--- config.mk ---
export PLATFORM = asap7
export DESIGN_NAME = spi_master
export DESIGN_NICKNAME = d
export VERILOG_FILES = /design/src/rtl/spi_master_pkg.sv /design/src/rtl/spi_clk_gen.sv /design/src/rtl/spi_master.sv
export SDC_FILE = /design/constraint.sdc
export NUM_CORES = 1
export LEC_CHECK = 0
export BUFFER_PORTS_ARGS = -buffer_cell BUFx2_ASAP7_75t_R
export CAP_MARGIN = 30
export CORE_MARGIN = 2.5
export CORE_UTILIZATION = 55
export CORNER = TC
export CTS_CLUSTER_DIAMETER = 15
export CTS_CLUSTER_SIZE = 12
export DETAILED_ROUTE_END_ITERATION = 7
export PLACE_DENSITY = 0.79
export SYNTH_ARGS = -nofsm -noshare
export SYNTH_HDL_FRONTEND = slang
export SYNTH_SLANG_ARGS = --single-unit
export TNS_END_PERCENT = 100
--- constraint.sdc ---
# times in ps, capacitances in fF
create_clock -name clk -period 385 [get_ports clk]
set_input_delay 19.25 -clock clk [delete_from_list [all_inputs] [get_ports clk]]
set_output_delay 19.25 -clock clk [all_outputs]
set_load 5 [all_outputs]
--- src/rtl/spi_master_pkg.sv ---
// Shared definitions for the SPI mode-0 master.
// Contents:
//   spi_state_e    - FSM state encoding for the master sequencer
//   SPI_CPOL       - idle level of sclk
//   accepts_wr()   - true for the states in which a new word may be loaded
package spi_master_pkg;

    typedef enum logic [2:0] {
        ST_IDLE  = 3'd0,
        ST_LEAD  = 3'd1,
        ST_XFER  = 3'd2,
        ST_CHAIN = 3'd3,
        ST_TRAIL = 3'd4,
        ST_GAP   = 3'd5
    } spi_state_e;

    localparam logic SPI_CPOL = 1'b0;

    function automatic logic accepts_wr(input spi_state_e st);
        return (st == ST_IDLE) || (st == ST_CHAIN);
    endfunction

endpackage

--- src/rtl/spi_clk_gen.sv ---
// Divider for the SPI master: counts CLK_DIV clk cycles per sclk half-period
// and emits one-cycle strobes at the end of each half-period.
// Ports:
//   clk       in  system clock
//   rst       in  asynchronous reset, active-low
//   en        in  divider runs while high; counter and phase clear while low
//   rise_tick out strobe: the half-period ending now is followed by sclk high
//   fall_tick out strobe: the half-period ending now is followed by sclk low
// The phase starts so that the first strobe after enabling is a fall_tick;
// the master uses that first strobe to end its sclk-low setup period.
module spi_clk_gen #(
    parameter int CLK_DIV = 4
) (
    input  logic clk,
    input  logic rst,
    input  logic en,
    output logic rise_tick,
    output logic fall_tick
);

    localparam int DW = $clog2(CLK_DIV);
    localparam logic [DW-1:0] CNT_LAST = DW'(CLK_DIV - 1);

    logic [DW-1:0] cnt_q, cnt_d;
    logic          rise_next_q, rise_next_d;
    logic          tick_s;

    assign tick_s    = en && (cnt_q == CNT_LAST);
    assign rise_tick = tick_s && rise_next_q;
    assign fall_tick = tick_s && !rise_next_q;

    // Next-state for the divider counter and the rise/fall phase bit.
    always_comb begin
        cnt_d       = cnt_q;
        rise_next_d = rise_next_q;
        if (!en) begin
            cnt_d       = '0;
            rise_next_d = 1'b0;
        end else if (tick_s) begin
            cnt_d       = '0;
            rise_next_d = ~rise_next_q;
        end else begin
            cnt_d       = cnt_q + DW'(1);
            rise_next_d = rise_next_q;
        end
    end

    // Divider state registers.
    always_ff @(posedge clk or negedge rst) begin
        if (!rst) begin
            cnt_q       <= '0;
            rise_next_q <= 1'b0;
        end else begin
            cnt_q       <= cnt_d;
            rise_next_q <= rise_next_d;
        end
    end

endmodule

--- src/rtl/spi_master.sv ---
// SPI mode-0 (CPOL=0, CPHA=0) bus master, MSB first.
// Ports:
//   clk       in  system clock, rising edge
//   rst       in  asynchronous reset, active-low
//   tx_buffer in  word to send, taken when wr && ready
//   wr        in  transfer request strobe
//   hold      in  at end of word: keep ss low for a chained word
//   ready     out a wr is accepted this cycle
//   busy      out not idle (selected, or trailing/gap delay running)
//   rx_buffer out last received word
//   rx_dv     out one-cycle pulse when rx_buffer is updated
//   sclk      out SPI clock, idles low
//   mosi      out SPI data out, 0 when idle
//   miso      in  SPI data in
//   ss        out slave select, active-low
// Sequence: IDLE -> LEAD (setup) -> XFER (WIDTH sclk pulses) -> CHAIN or
// TRAIL -> GAP -> IDLE. All outputs come straight from flops.
module spi_master
    import spi_master_pkg::*;
#(
    parameter int WIDTH   = 8,
    parameter int CLK_DIV = 4
) (
    input  logic             clk,
    input  logic             rst,
    input  logic [WIDTH-1:0] tx_buffer,
    input  logic             wr,
    input  logic             hold,
    output logic             ready,
    output logic             busy,
    output logic [WIDTH-1:0] rx_buffer,
    output logic             rx_dv,
    output logic             sclk,
    output logic             mosi,
    input  logic             miso,
    output logic             ss
);

    localparam int BW = $clog2(WIDTH + 1);
    localparam logic [BW-1:0] BITS_LAST = BW'(WIDTH);

    spi_state_e       state_q, state_d;
    logic [WIDTH-1:0] tx_sr_q, tx_sr_d;
    logic [WIDTH-1:0] rx_sr_q, rx_sr_d;
    logic [WIDTH-1:0] rx_buffer_q, rx_buffer_d;
    logic [BW-1:0]    bit_cnt_q, bit_cnt_d;
    logic             sclk_q, sclk_d;
    logic             ss_q, ss_d;
    logic             ready_q, ready_d;
    logic             busy_q, busy_d;
    logic             rx_dv_q, rx_dv_d;

    logic             div_en_s;
    logic             rise_s;
    logic             fall_s;
    logic             tick_s;
    logic             accept_s;

    // The divider also times the trail and gap periods; it is held clear in
    // IDLE/CHAIN so every word starts with a full setup period.
    assign div_en_s = (state_q == ST_LEAD) || (state_q == ST_XFER) ||
                      (state_q == ST_TRAIL) || (state_q == ST_GAP);
    assign tick_s   = rise_s || fall_s;

    spi_clk_gen #(
        .CLK_DIV (CLK_DIV)
    ) u_clk_gen (
        .clk       (clk),
        .rst       (rst),
        .en        (div_en_s),
        .rise_tick (rise_s),
        .fall_tick (fall_s)
    );

    // FSM next-state, shift registers, bit counter and output next values.
    always_comb begin
        state_d     = state_q;
        tx_sr_d     = tx_sr_q;
        rx_sr_d     = rx_sr_q;
        rx_buffer_d = rx_buffer_q;
        bit_cnt_d   = bit_cnt_q;
        sclk_d      = sclk_q;
        ss_d        = ss_q;
        rx_dv_d     = 1'b0;
        accept_s    = wr && ready_q;

        case (state_q)
            ST_IDLE, ST_CHAIN: begin
                if (accept_s) begin
                    // mosi is the MSB of tx_sr, so loading presents the MSB.
                    tx_sr_d   = tx_buffer;
                    rx_sr_d   = '0;
                    bit_cnt_d = '0;
                    ss_d      = 1'b0;
                    state_d   = ST_LEAD;
                end else if ((state_q == ST_CHAIN) && !hold) begin
                    state_d = ST_TRAIL;
                end else begin
                    state_d = state_q;
                end
            end
            ST_LEAD: begin
                // First strobe only ends the setup; sclk stays low.
                if (fall_s) begin
                    state_d = ST_XFER;
                end else begin
                    state_d = state_q;
                end
            end
            ST_XFER: begin
                if (rise_s) begin
                    sclk_d    = 1'b1;
                    rx_sr_d   = {rx_sr_q[WIDTH-2:0], miso};
                    bit_cnt_d = bit_cnt_q + BW'(1);
                end else if (fall_s) begin
                    sclk_d = 1'b0;
                    if (bit_cnt_q == BITS_LAST) begin
                        rx_buffer_d = rx_sr_q;
                        rx_dv_d     = 1'b1;
                        tx_sr_d     = '0;
                        state_d     = hold ? ST_CHAIN : ST_TRAIL;
                    end else begin
                        tx_sr_d = tx_sr_q << 1;
                    end
                end else begin
                    state_d = state_q;
                end
            end
            ST_TRAIL: begin
                if (tick_s) begin
                    ss_d    = 1'b1;
                    state_d = ST_GAP;
                end else begin
                    state_d = state_q;
                end
            end
            ST_GAP: begin
                if (tick_s) begin
                    state_d = ST_IDLE;
                end else begin
                    state_d = state_q;
                end
            end
            default: begin
                state_d = ST_IDLE;
                sclk_d  = SPI_CPOL;
                ss_d    = 1'b1;
                tx_sr_d = '0;
            end
        endcase

        ready_d = accepts_wr(state_d);
        busy_d  = (state_d != ST_IDLE);
    end

    // State and output registers.
    always_ff @(posedge clk or negedge rst) begin
        if (!rst) begin
            state_q     <= ST_IDLE;
            tx_sr_q     <= '0;
            rx_sr_q     <= '0;
            rx_buffer_q <= '0;
            bit_cnt_q   <= '0;
            sclk_q      <= SPI_CPOL;
            ss_q        <= 1'b1;
            ready_q     <= 1'b0;
            busy_q      <= 1'b0;
            rx_dv_q     <= 1'b0;
        end else begin
            state_q     <= state_d;
            tx_sr_q     <= tx_sr_d;
            rx_sr_q     <= rx_sr_d;
            rx_buffer_q <= rx_buffer_d;
            bit_cnt_q   <= bit_cnt_d;
            sclk_q      <= sclk_d;
            ss_q        <= ss_d;
            ready_q     <= ready_d;
            busy_q      <= busy_d;
            rx_dv_q     <= rx_dv_d;
        end
    end

    assign ready     = ready_q;
    assign busy      = busy_q;
    assign rx_buffer = rx_buffer_q;
    assign rx_dv     = rx_dv_q;
    assign sclk      = sclk_q;
    assign ss        = ss_q;
    assign mosi      = tx_sr_q[WIDTH-1];

endmodule
Word level (Yosys, flattened, before mapping). Index checks and enable logic that the tools add are counted.

Word-level logic and storage cells: 94. Flip-flop bits (word level): 39.

Bitwise logic cells: 5. Equal/unequal tests: 15. Add/sub/neg operators: 2. Muxes and demuxes: 35. Reductions and logical operators: 25.

Operators by type and width (number): 8-bit 2-to-1 mux (6); 3-bit 2-to-1 mux (9); 8-bit one-hot mux with 3 select lines (1); 8-bit one-hot mux with 2 select lines (1); 3-bit one-hot mux with 5 select lines (1); 2-bit != test, second input constant (6); 1-bit 2-to-1 mux (10); 3-bit by 2-bit == test with 1-bit output, second input constant (3); 4-bit 2-to-1 mux (2); 4-bit one-hot mux with 2 select lines (1); 4-bit AND reduction (2); 3-bit == test, second input constant (2); 3-bit logical NOT (2); 3-bit AND reduction (2); 3-bit OR reduction (2); 1-bit logical AND (5); 1-bit logical OR (5); 1-bit NOT (5); 5-bit OR reduction (1); 4-bit by 1-bit adder with 4-bit output, second input constant (1); 4-bit == test, second input constant (1); 2-bit 2-to-1 mux (2); 3-bit by 1-bit == test with 1-bit output, second input constant (1); 3-bit != test, second input constant (1); other kinds (9) (10).

Logic depth before layout (Yosys ltp). Gate-level depths: netlist (run 1).

Depth in word-level cells: 11. Gate-level depth with buffers: 8. Gate-level depth less buffers: 6.

Cells and area by module. From an unflattened synthesis (run 1), not the netlist that was laid out.

Cells, all modules: 205. Area, all modules: 30.093 um^2.

Modules (own cells, without submodules): spi_master (cells each 191, sequential area each 13.647 um^2, area each 27.921 um^2, instances 1); spi_clk_gen (cells each 14, sequential area each 1.137 um^2, area each 2.172 um^2, instances 1).

Least setup slack after synthesis (run 1). No wires, ideal clock.

Kind: reg2reg. Start point: register state_q[0]. End point: register bit_cnt_q[3]. Arrival: 272.8 ps. Clock period less this slack: 300.7 ps. Buffers on the path: 1. Cell stages (with the launch flop): 8. Setup slack: 84.3 ps. Library setup time: 27.9 ps. Data required time: 357.1 ps. Path through: DFFASRHQNx1 > BUFx6f > XNOR2x2 > AND4x2 > NOR2x1 > OR4x2 > AO21x1 > OAI21x1.

Word-level cells in the longest chain between the ends: 8. Elaborated cells on any way between the ends: 17. Those cells by class: 7 x eq/ne; 1 x mux; 9 x reduce/logical.

RTL lines: start, declared (line spi_master.sv:42) `spi_state_e state_q, state_d;`; start signal, assigned (line spi_master.sv:170) `state_q <= state_d;`; 3-bit by 1-bit == test with 1-bit output / 3-bit by 2-bit == test with 1-bit output (equally long branches) (line spi_master.sv:61, spi_master.sv:87); 1-bit logical OR (2 in a row) (line spi_master.sv:61) `assign div_en_s = (state_q == ST_LEAD) || (state_q == ST_XFER) ||`; 1-bit logical OR (line spi_master.sv:62) `(state_q == ST_TRAIL) || (state_q == ST_GAP);`; 1-bit logical AND (line spi_clk_gen.sv:28) `assign tick_s = en && (cnt_q == CNT_LAST);`; 1-bit logical AND (line spi_clk_gen.sv:29) `assign rise_tick = tick_s && rise_next_q;`; 2-bit != test (no line); 3-bit AND reduction (no line); end signal, assigned (line spi_master.sv:174) `bit_cnt_q <= bit_cnt_d;`; end, declared (line spi_master.sv:46) `logic [BW-1:0] bit_cnt_q, bit_cnt_d;`.

Parallel ways exist; a longest one is shown, timed or not. A chain may end at the register's enable or synchronous reset.

Worst setup path in the final report (run 1).
Start point: register state_q[0]. End point: register rx_buffer_q[1] (netlist: rx_buffer[1]).

Word-level cells in the longest chain between the ends: 8. Elaborated cells on any way between the ends: 12. Those cells by class: 4 x eq/ne; 1 x bitwise; 7 x reduce/logical.

RTL lines: 3-bit by 1-bit == test with 1-bit output / 3-bit by 2-bit == test with 1-bit output (equally long branches) (line spi_master.sv:61, spi_master.sv:87); 1-bit logical OR (2 in a row) (line spi_master.sv:61); 1-bit logical OR (line spi_master.sv:62); 1-bit logical AND (line spi_clk_gen.sv:28); 1-bit logical AND (line spi_clk_gen.sv:29); 1-bit NOT (no line); 4-bit AND reduction (no line) (*); end signal, assigned (line spi_master.sv:173) `rx_buffer_q <= rx_buffer_d;`; end, declared (line spi_master.sv:45) `logic [WIDTH-1:0] rx_buffer_q, rx_buffer_d;`.

Every way passes the cells marked *; elsewhere a longest branch is shown, timed or not.

==> results of run 1 <==
## flip-flops by register name, summed over array words and instances, names as in the netlist
register	count
ss	1
ready	1
u_clk_gen.cnt_q	2
rx_sr_q	8
state_q	3
rx_buffer	8
sclk	1
u_clk_gen.rise_next_q	1
busy	1
bit_cnt_q	4
rx_dv	1
tx_sr_q	8
## path summary, 6_finish.rpt
kind / slack [ps] / cells after the start / start / endpoint
worst min register to register: 56 / 1 / rx_sr_q[0] / rx_sr_q[1]
worst min-delay path: 6 / 2 / rst / rx_buffer[7]
min in group clk: 9 / 4 / hold / state_q[2]
worst max register to register: 54 / 4 / state_q[0] / rx_buffer[1]
max in group asynchronous: 302 / 2 / rst / ss
worst max-delay path: 54 / 4 / state_q[0] / rx_buffer[1]
## what timing repair did
item / in CTS / in global routing
resized for setup: 0 / 0
hold buffers: 4 / 0
hold endpoints to repair: 40 / 0
## layout by cell type (no fill, tap or decap), types with 3 or more instances in the layout
cell type    instances
OR3x1                6
AOI21x1              3
BUFx2               35
OAI22x1              7
OR2x2                3
DFFASRHQNx1         39
OAI21x1              3
OA21x2              11
AO21x1              19
INVx1               30
NAND2x1             13
AO32x1               7
TIEHIx1             39
BUFx10               3
AND2x2              13
AND3x1              12
## synthesized netlist by cell type (2+ instances only)
cell,count,area (um2)
DFFASRHQNx1,39,14.78
INVx1,30,1.312
AO21x1,19,1.662
AND2x2,13,1.137
NAND2x1,13,1.137
AND3x1,12,1.050
OA21x2,11,1.123
AO32x1,7,0.8165
OAI22x1,7,1.021
OR3x1,6,0.5249
BUFx2,4,0.2916
AOI21x1,3,0.3499
BUFx6f,3,0.4374
OAI21x1,3,0.3499
OR2x2,3,0.2624
AND4x1,2,0.2041
AND4x2,2,0.2333
AND5x1,2,0.2333
BUFx3,2,0.1750
INVx2,2,0.1166
NAND2x2,2,0.2916
NOR2x1,2,0.1750
OA211x2,2,0.2333
OR4x2,2,0.2333
## cell type report
| cell class | instances | area share (%) |
|---|---|---|
| sequential | 39 | 42.25 |
| multi-input combinational | 120 | 35.17 |
| timing repair buffer | 31 | 6.500 |
| tie | 39 | 4.875 |
| tap | 52 | 4.333 |
| inverter | 32 | 4.083 |
| clock buffer | 8 | 2.792 |
## logic make-up after synthesis
family | count (synthesis) | synth area share (%)
adders and majority gates | 1 | 0.4427
and+or+nand+nor | 62 | 19.72
AOI/OAI and AO/OA | 54 | 19.68
DFF | 39 | 49.88
buffers and inverters | 42 | 8.460
xor gates and xnor gates | 3 | 1.672
other | 1 | 0.1476
## routing by layer
metal / part of all wire [%] / up-vias
M7: 0 / -
M5: 4.5 / 0
M2: 37 / 1076
M6: 0 / 0
M1: - / 774
M3: 49 / 140
M4: 9.4 / 25
## power by group through the flow
stage	Combinational [uW]	Clock [uW]	Sequential, uW
after global placement	207	0	152
after global routing	220	88.2	151
after CTS	209	84.6	149
final	210	84.0	149
after detailed placement	208	0	152
after floorplan	205	0	141
## per-stage QoR
stage / std cells / power, uW / utilization, % / hold slack [ps] / worst slack, ps
after floorplan: 240 / 346.2 / - / -7.418 / 84.27
after global placement: 309 / 358.8 / 65.90 / 46.37 / 65.34
after detailed placement: 309 / 360.5 / 65.90 / 46.49 / 61.95
after CTS: 321 / 442.9 / 68.38 / 7.727 / 57.17
after global routing: 321 / 459.2 / 68.38 / 5.390 / 41.88
final: 321 / 442.5 / 68.38 / 5.896 / 53.77
## worst reg2reg max path, stage by stage, from the launching register on
cell         delay [ps]
DFFASRHQNx1         105
NAND2x2              35
XNOR2x1              36
AND5x1               94
OA21x2               45
==> flow_summary_export.csv, run 1 <==
group,metric,value,unit
outcome,status,"completed",
setup_path,path_class,"register to register",
synthesis,ys_warn_count,1,
power_and_ir_drop,worst_ir_drop_vdd,3362,uV
placed_design,routabilityCongestion,0.5187,
hold_path,hp-class,"input pin to asynchronous set/reset pin",
grt,grt_use_m2,9.819,%
setup_path,critPathSlowestCell,"DFFASRHQNx1",
drt,drt-total-wl,532,um
clock_network,clkTransAtPathRegs,35,ps
synthesis,synthesis.area,29.64,um2
clock_network,cts.sinks,39,
floorplanning,initial_core_util,57.92,%
power_and_ir_drop,p_per_area,12640,nW/um2
timing,finalHoldViolations,0,
timing,worst_pin_slew,168.5,ps
grt,grt.busiest_layer,"M2",
setup_path,critPathMaxStageDelay,105,ps
clock_network,postCtsSetupBuffers,0,
grt,grtUsagem4,1.211,%
synthesis,ys_seq_area_share,49.88,%
synthesis,syn_inst,202,
synthesis,yosysUniqueCellTypes,35,
floorplanning,rows,26,
power_and_ir_drop,seq_power_share,33.7,%
floorplanning,io_pins,27,
timing,slew_headroom,47.34,%
drt,drt_iter0_drc,38,
clock_network,clk_latency,53,ps
flow_run,maxCapViolations,0,
setup_path,crit_buf_inv,0,
power_and_ir_drop,power_frac_clock,19.0,%
setup_path,startpoint_type,"register",
timing,finalCritPeriodShare,86.03,%
grt,track_usage,4.352,%
setup_path,critPathCaptureType,"register",
timing,rsz0062_at_grt,"no",
drt,drc,0,
clock_network,clockBufferDepth,2,
timing,period_needed,331.2,ps
floorplanning,coreArea,51.18,um2
drt,wl_m3,260,um
timing,slew_violations,0,
cells_and_area,syn_to_final_growth,18.05,%
drt,final_antenna_net_count,0,
power_and_ir_drop,power_leakage,0.02440,uW
synthesis,syn_area_per_cell,0.1467,um2
cells_and_area,n_fill_cell,290,
drt,wl_m2,196,um
synthesis,ys_ff_latch,39,
placed_design,placed_cell_area,33.72,um2
grt,grt_max_degree,40,
drt,wire_per_inst,1.657,um
timing,skew,5.303,ps
cells_and_area,drive_above_1_share,29.74,%
setup_path,crit_fanout,14,
grt,grt_util_m3,8.460,%
grt,grt_remaining_overflow,0,
floorplanning,die-area,152.3,um2
drt,drtPass1Iterations,3,
power_and_ir_drop,p_switching,181.1,uW
drt,vias,2015,
cells_and_area,diodes,0,
setup_path,cp.arrival,368,ps
placed_design,dp_hpwl,409.9,um
power_and_ir_drop,combPwrFrac,47.4,%
timing,final-setup-viol-count,0,
drt,vias_per_cell,6.277,
clock_network,root_buffer,"BUFx2",
setup_path,cpLargestDelayFamily,"simple AND/OR/NAND/NOR gates",
synthesis,async_reset_ff_share,100.0,%
power_and_ir_drop,intPower,261.4,uW
cells_and_area,regArea,14.78,um2
floorplanning,die-height,12.34,um
timing,fmax,3019,MHz
cells_and_area,nets,281,
grt,grt_pass1_wl,861,um
setup_path,cp_cell_sequence,"NAND2x2 > XNOR2x1 > AND5x1 > OA21x2",
clock_network,htreeDepth,2,
clock_network,cts_buffers,5,
cells_and_area,fin_area,34.99,um2
placed_design,numPortBuffers,26,
drt,wl_m4,50,um
timing,tns,0,ps
synthesis,synth-main-ff-cell,"DFFASRHQNx1",
power_and_ir_drop,swShare,40.92,%
grt,grt_pass1_vias,1856,
floorplanning,fp.dieW,12.34,um
cells_and_area,multiInputGateArea,12.31,um2
clock_network,cts_tree,"built",
setup_path,cp.required,422,ps
No activity file was read; power rests on OpenSTA's default activity.
==> inputs of run 2 (changes only) <==
GPL_TIMING_DRIVEN = 0   (was unset)
==> run 2 against run 1 <==
  * Cell area rose by 2.2%
  * Utilization increased by 1.5 points
  * Count of clock-buffer cells in the layout decreased by 2
  * Sequential cell count did not move
  * Sequential share of layout area is 0.90 points lower
  * Total power is 0.99% higher
  * Setup slack improved by 11 ps
  * Via count grew 0.74%
  * Clock power shrank 19%
  * Fmax increased by 3.5%
  * Wire length shrank 0.56%
  * Final cell count is 2.8% higher
  * Critical endpoint is now ready
==> flow_summary_export.csv, run 2 (synthesis gave the netlist of run 1 again) <==
group,metric,value,unit
drt,wl_m3,259,um
floorplanning,coreArea,51.18,um2
setup_path,rrSetupSlack,65,ps
drt,final_antenna_net_count,0,
setup_path,regToRegEndpoint,"ready",
flow_run,maxCapViolations,0,
floorplanning,rows,26,
setup_path,critPathSlowestCell,"DFFASRHQNx1",
cells_and_area,final_util,69.86,%
clock_network,cts.sinks,39,
setup_path,ff2ff_path_depth,7,
timing,finalCritPeriodShare,83.09,%
outcome,status,"completed",
placed_design,numPortBuffers,26,
clock_network,htreeDepth,2,
power_and_ir_drop,p_per_area,12500,nW/um2
drt,drtPass1Iterations,4,
clock_network,clkTransAtPathRegs,40,ps
placed_design,routabilityCongestion,0.5223,
floorplanning,die-area,152.3,um2
clock_network,root_buffer,"BUFx2",
cells_and_area,regArea,14.78,um2
cells_and_area,multiInputGateArea,12.31,um2
clock_network,clockBufferDepth,2,
timing,slew_violations,0,
setup_path,startpoint,"bit_cnt_q[2]",
setup_path,crit_cells,7,
cells_and_area,stdcell_count,330,
setup_path,startpoint_type,"register",
hold_path,hp-class,"input pin to asynchronous set/reset pin",
grt,grt_pass1_wl,868,um
floorplanning,initial_core_util,57.92,%
drt,vias_per_cell,6.152,
setup_path,crit_path_end,"ready",
timing,rsz0062_at_grt,"no",
timing,slew_headroom,47.14,%
power_and_ir_drop,power_leakage,0.02591,uW
timing,fmax,3126,MHz
power_and_ir_drop,worst_ir_drop_vdd,2811,uV
timing,finalHoldViolations,0,
timing,fin_ws,65.09,ps
setup_path,critPathMaxStageDelay,90,ps
drt,drc,0,
setup_path,cp.arrival,357,ps
placed_design,dp_cells,318,
drt,wl_m4,44,um
cells_and_area,syn_to_final_growth,20.61,%
drt,drt-total-wl,529,um
grt,grt_remaining_overflow,0,
floorplanning,fp.dieW,12.34,um
clock_network,clk_latency,55,ps
drt,vias,2030,
clock_network,cts_buffers,5,
floorplanning,die-height,12.34,um
timing,period_needed,319.9,ps
setup_path,cp_cell_sequence,"INVx2 > OR4x2 > OA211x2 > OR3x1 > BUFx6f > OR3x2 > NAND2x2",
grt,track_usage,4.368,%
drt,drt_iter0_drc,36,
grt,grt_max_degree,40,
cells_and_area,n_fill_cell,290,
setup_path,crit_buf_inv,2,
timing,final-setup-viol-count,0,
setup_path,cp.required,422,ps
floorplanning,io_pins,27,
timing,skew,6.337,ps
grt,grt_pass1_vias,1795,
drt,wire_per_inst,1.603,um
cells_and_area,drive_above_1_share,32.01,%
placed_design,place_ws,70.87,ps
setup_path,critPathCaptureType,"register",
clock_network,cts_resized,0,
drt,wl_m2,199,um
setup_path,r2r-start,"bit_cnt_q[2]",
setup_path,cpLargestDelayFamily,"simple AND/OR/NAND/NOR gates",
timing,worst_pin_slew,169.2,ps
placed_design,dp_hpwl,402.7,um
setup_path,crit_fanout,9,
timing,tns,0,ps
cells_and_area,final_cell_mix,"39 x BUFx2, 39 x DFFASRHQNx1, 39 x TIEHIx1",
cells_and_area,nets,290,
clock_network,cts_tree,"built",
cells_and_area,diodes,0,
setup_path,path_class,"register to register",
-- run 2: cell type report --
cell class              instances  share of cell area (%)
plain buffers                  10                   3.018
clock buffers                   6                   1.591
clock inverters                 2                  0.4894
inverters                      32                   3.997
multi-input cells             120                   34.42
flip-flops and latches         39                   41.35
well taps                      52                   4.241
tie cells                      39                   4.772
repair buffers                 30                   6.117
-- run 2: worst min path at each step --
stage / start / endpoint
5_1_grt: hold / state_q[2]
6_report: rst / rx_buffer[7]
2_1_floorplan: rst / ss
3_5_place_dp: miso / rx_sr_q[0]
3_3_place_gp: miso / rx_sr_q[0]
4_1_cts: rst / rx_buffer[7]
-- run 2: what timing repair did --
item,4_1_cts,5_1_grt
hold buffers,4,0
endpoints found under the hold margin,40,0
setup buffers,0,0
-- run 2: power by group --
| part | switching [uW] | total [uW] | internal (uW) |
|---|---|---|---|
| clock network | 41.5 | 68.4 | 26.9 |
| logic | 130 | 239 | 109 |
| registers | 16.4 | 139 | 123 |
-- run 2: worst reg2reg max path: stages, from the launching register on --
cell	delay (ps)
DFFASRHQNx1	90
INVx2	13
OR4x2	58
OA211x2	37
OR3x1	32
BUFx6f	21
OR3x2	38
NAND2x2	14
-- run 2: through the flow --
| stage | hold WS, ps | area [um2] | total power [uW] |
|---|---|---|---|
| detailed placement | 45.70 | 34.72 | 381.3 |
| finish | 2.231 | 35.75 | 446.8 |
| global route | 5.759 | 35.75 | 464.3 |
| global placement | 45.43 | 34.72 | 378.4 |
| floorplan | -7.418 | 31.30 | 346.2 |
| CTS | 6.716 | 35.75 | 448.3 |
-- run 2: metal layers --
metal / up-vias / part of all wire, % / GRT usage (%)
M1: 793 / - / -
M2: 1093 / 38 / 10.01
M3: 117 / 49 / 8.300
M4: 27 / 8.3 / 1.316
M5: 0 / 4.7 / 1.667
M6: 0 / 0 / 0
M7: - / 0 / 0
==> inputs of run 3 (changes only) <==
clock period = 295 ps   (was 385 ps; I/O delays follow)
==> run 3 against run 2 <==
  * The run now ends with hold timing, setup timing unresolved
  * Critical path depth fell by 1
  * Clock power rose by 30%
  * Clock skew rose by 0.16 ps
  * Largest power group unchanged
  * Worst hold slack got worse by 3.2 ps
  * Via count rose by 5.6%
  * Utilization rose by 2.9 points
  * Sequential power rose by 30%
  * Largest cell class unchanged
==> flow_summary_export.csv, run 3 (synthesis gave the netlist of run 1 again) <==
group,metric,value,unit
setup_path,critPathCaptureType,"register",
setup_path,cp.required,332,ps
power_and_ir_drop,intPower,355.3,uW
cells_and_area,syn_to_final_growth,25.63,%
placed_design,routabilityCongestion,0.5186,
placed_design,numPortBuffers,26,
setup_path,critPathSlowestCell,"DFFASRHQNx1",
cells_and_area,nets,305,
drt,final_antenna_net_count,0,
clock_network,clk_latency,56,ps
setup_path,crit_path_end,"ready",
grt,grt_pass1_wl,866,um
timing,slew_headroom,47.75,%
timing,finalCritPeriodShare,100.4,%
flow_run,maxCapViolations,0,
floorplanning,fp.dieW,12.34,um
power_and_ir_drop,worst_ir_drop_vdd,4410,uV
outcome,status,"complete, but fails checks",
timing,fin_ws,-1.090,ps
floorplanning,rows,26,
drt,drc,0,
timing,final-setup-viol-count,1,
drt,vias,2143,
timing,worst_pin_slew,167.2,ps
timing,period_needed,296.1,ps
clock_network,cts_buffers,5,
setup_path,regToRegEndpoint,"ready",
clock_network,cts_tree,"built",
timing,fmax,3377,MHz
power_and_ir_drop,power_frac_clock,14.7,%
setup_path,critPathMaxStageDelay,86,ps
setup_path,ff2ff_path_depth,6,
cells_and_area,final_cell_mix,"39 x BUFx2, 39 x DFFASRHQNx1, 39 x TIEHIx1",
hold_path,hp-class,"input pin to asynchronous set/reset pin",
grt,track_usage,4.426,%
power_and_ir_drop,power_leakage,0.02879,uW
placed_design,place_ws,-14.55,ps
setup_path,cp.arrival,334,ps
floorplanning,initial_core_util,57.92,%
floorplanning,coreArea,51.18,um2
cells_and_area,stdcell_count,345,
power_and_ir_drop,p_switching,250.6,uW
setup_path,cp_cell_sequence,"OR3x1 > OA211x2 > OR3x1 > BUFx6f > OR3x2 > NAND2x2",
setup_path,rrSetupSlack,-1,ps
setup_path,cpLargestDelayFamily,"simple AND/OR/NAND/NOR gates",
floorplanning,io_pins,27,
timing,skew,6.497,ps
setup_path,crit_cells,6,
power_and_ir_drop,combPwrFrac,55.4,%
clock_network,root_buffer,"BUFx2",
drt,drtPass1Iterations,2,
timing,finalHoldViolations,7,
clock_network,cts.sinks,39,
clock_network,htreeDepth,2,
cells_and_area,final_util,72.76,%
clock_network,clockBufferDepth,2,
setup_path,crit_buf_inv,1,
placed_design,placed_cell_area,34.77,um2
timing,fin_hold_ws,-1.007,ps
placed_design,dp_hpwl,403.2,um
cells_and_area,fin_area,37.24,um2
cells_and_area,drive_above_1_share,36.18,%
setup_path,crit_top_cell,"OR3x1",
grt,grt_remaining_overflow,0,
timing,tns,-1.090,ps
floorplanning,die-area,152.3,um2
drt,vias_per_cell,6.212,
cells_and_area,n_fill_cell,297,
timing,rsz0062_at_grt,"yes",
grt,grt_max_degree,40,
drt,wl_m4,44,um
clock_network,clkTransAtPathRegs,40,ps
cells_and_area,diodes,0,
drt,wl_m2,199,um
setup_path,startpoint_type,"register",
drt,drt_iter0_drc,101,
power_and_ir_drop,swShare,41.36,%
outcome,violations,"hold timing, setup timing",
drt,wl_m3,276,um
setup_path,r2r-start,"u_clk_gen.cnt_q[1]",
setup_path,crit_fanout,5,
timing,slew_violations,0,
power_and_ir_drop,seq_power_share,29.9,%
setup_path,path_class,"register to register",
drt,wire_per_inst,1.603,um
grt,grt_pass1_vias,1805,
power_and_ir_drop,p_per_area,16270,nW/um2
floorplanning,die-height,12.34,um
setup_path,startpoint,"u_clk_gen.cnt_q[1]",
placed_design,dp_cells,318,
drt,drt-total-wl,553,um
==> run 3: cell types whose count changed in the layout (fill, tap and decap cells not counted), sizes merged <==
cell,before,now
BUF,46,61
==> run 3: through the flow <==
step	power [uW]	hold WS, ps
5_1_grt	629.7	0.3653
6_report	606.0	-1.007
4_1_cts	600.7	0.5897
3_3_place_gp	495.1	40.45
3_5_place_dp	496.6	40.65
2_1_floorplan	452.7	-11.92
==> run 3: worst min-delay path by stage <==
stage                             from      endpoint  cells after the start
after CTS                          rst  rx_buffer[6]                      2
after global placement            miso    rx_sr_q[0]                      2
after floorplan                    rst            ss                      0
after detailed placement          miso    rx_sr_q[0]                      2
final                              rst  rx_buffer[2]                      2
after global routing      tx_buffer[5]    tx_sr_q[5]                      4
==> run 3: final cells by class <==
class	count	area [um2]	share of cell area [%]
well taps	52	1.516	4.072
clock inverters	2	0.1750	0.4699
inverters	32	1.429	3.837
repair buffers	46	3.572	9.593
plain buffers	9	1.064	2.858
flip-flops and latches	39	14.78	39.70
multi-input cells	120	12.42	33.36
tie cells	39	1.706	4.581
clock buffers	6	0.5686	1.527
==> run 3: what timing repair did <==
item | CTS | global route
setup buffers | 9 | 6
pin swaps | 5 | 5
endpoints found under the setup margin | 9 | 9
gates resized for setup | 2 | 1
hold endpoints to repair | 40 | 1
hold buffers | 4 | 1
cloned | 0 | 0
==> run 3: layer usage <==
metal	part of all wire [%]	vias to the layer above	GRT usage, %
M4	8.0	29	1.369
M3	50	126	8.420
M6	0	0	0
M1	-	822	-
M7	0	-	0
M5	6.0	0	2.177
M2	36	1166	9.669
==> run 3: power groups by stage <==
stage / clock network [uW] / registers [uW] / logic, uW
floorplan: 0 / 184 / 269
global placement: 0 / 185 / 310
detailed placement: 0 / 186 / 311
CTS: 90.0 / 182 / 328
global route: 95.0 / 183 / 351
finish: 89.1 / 181 / 335
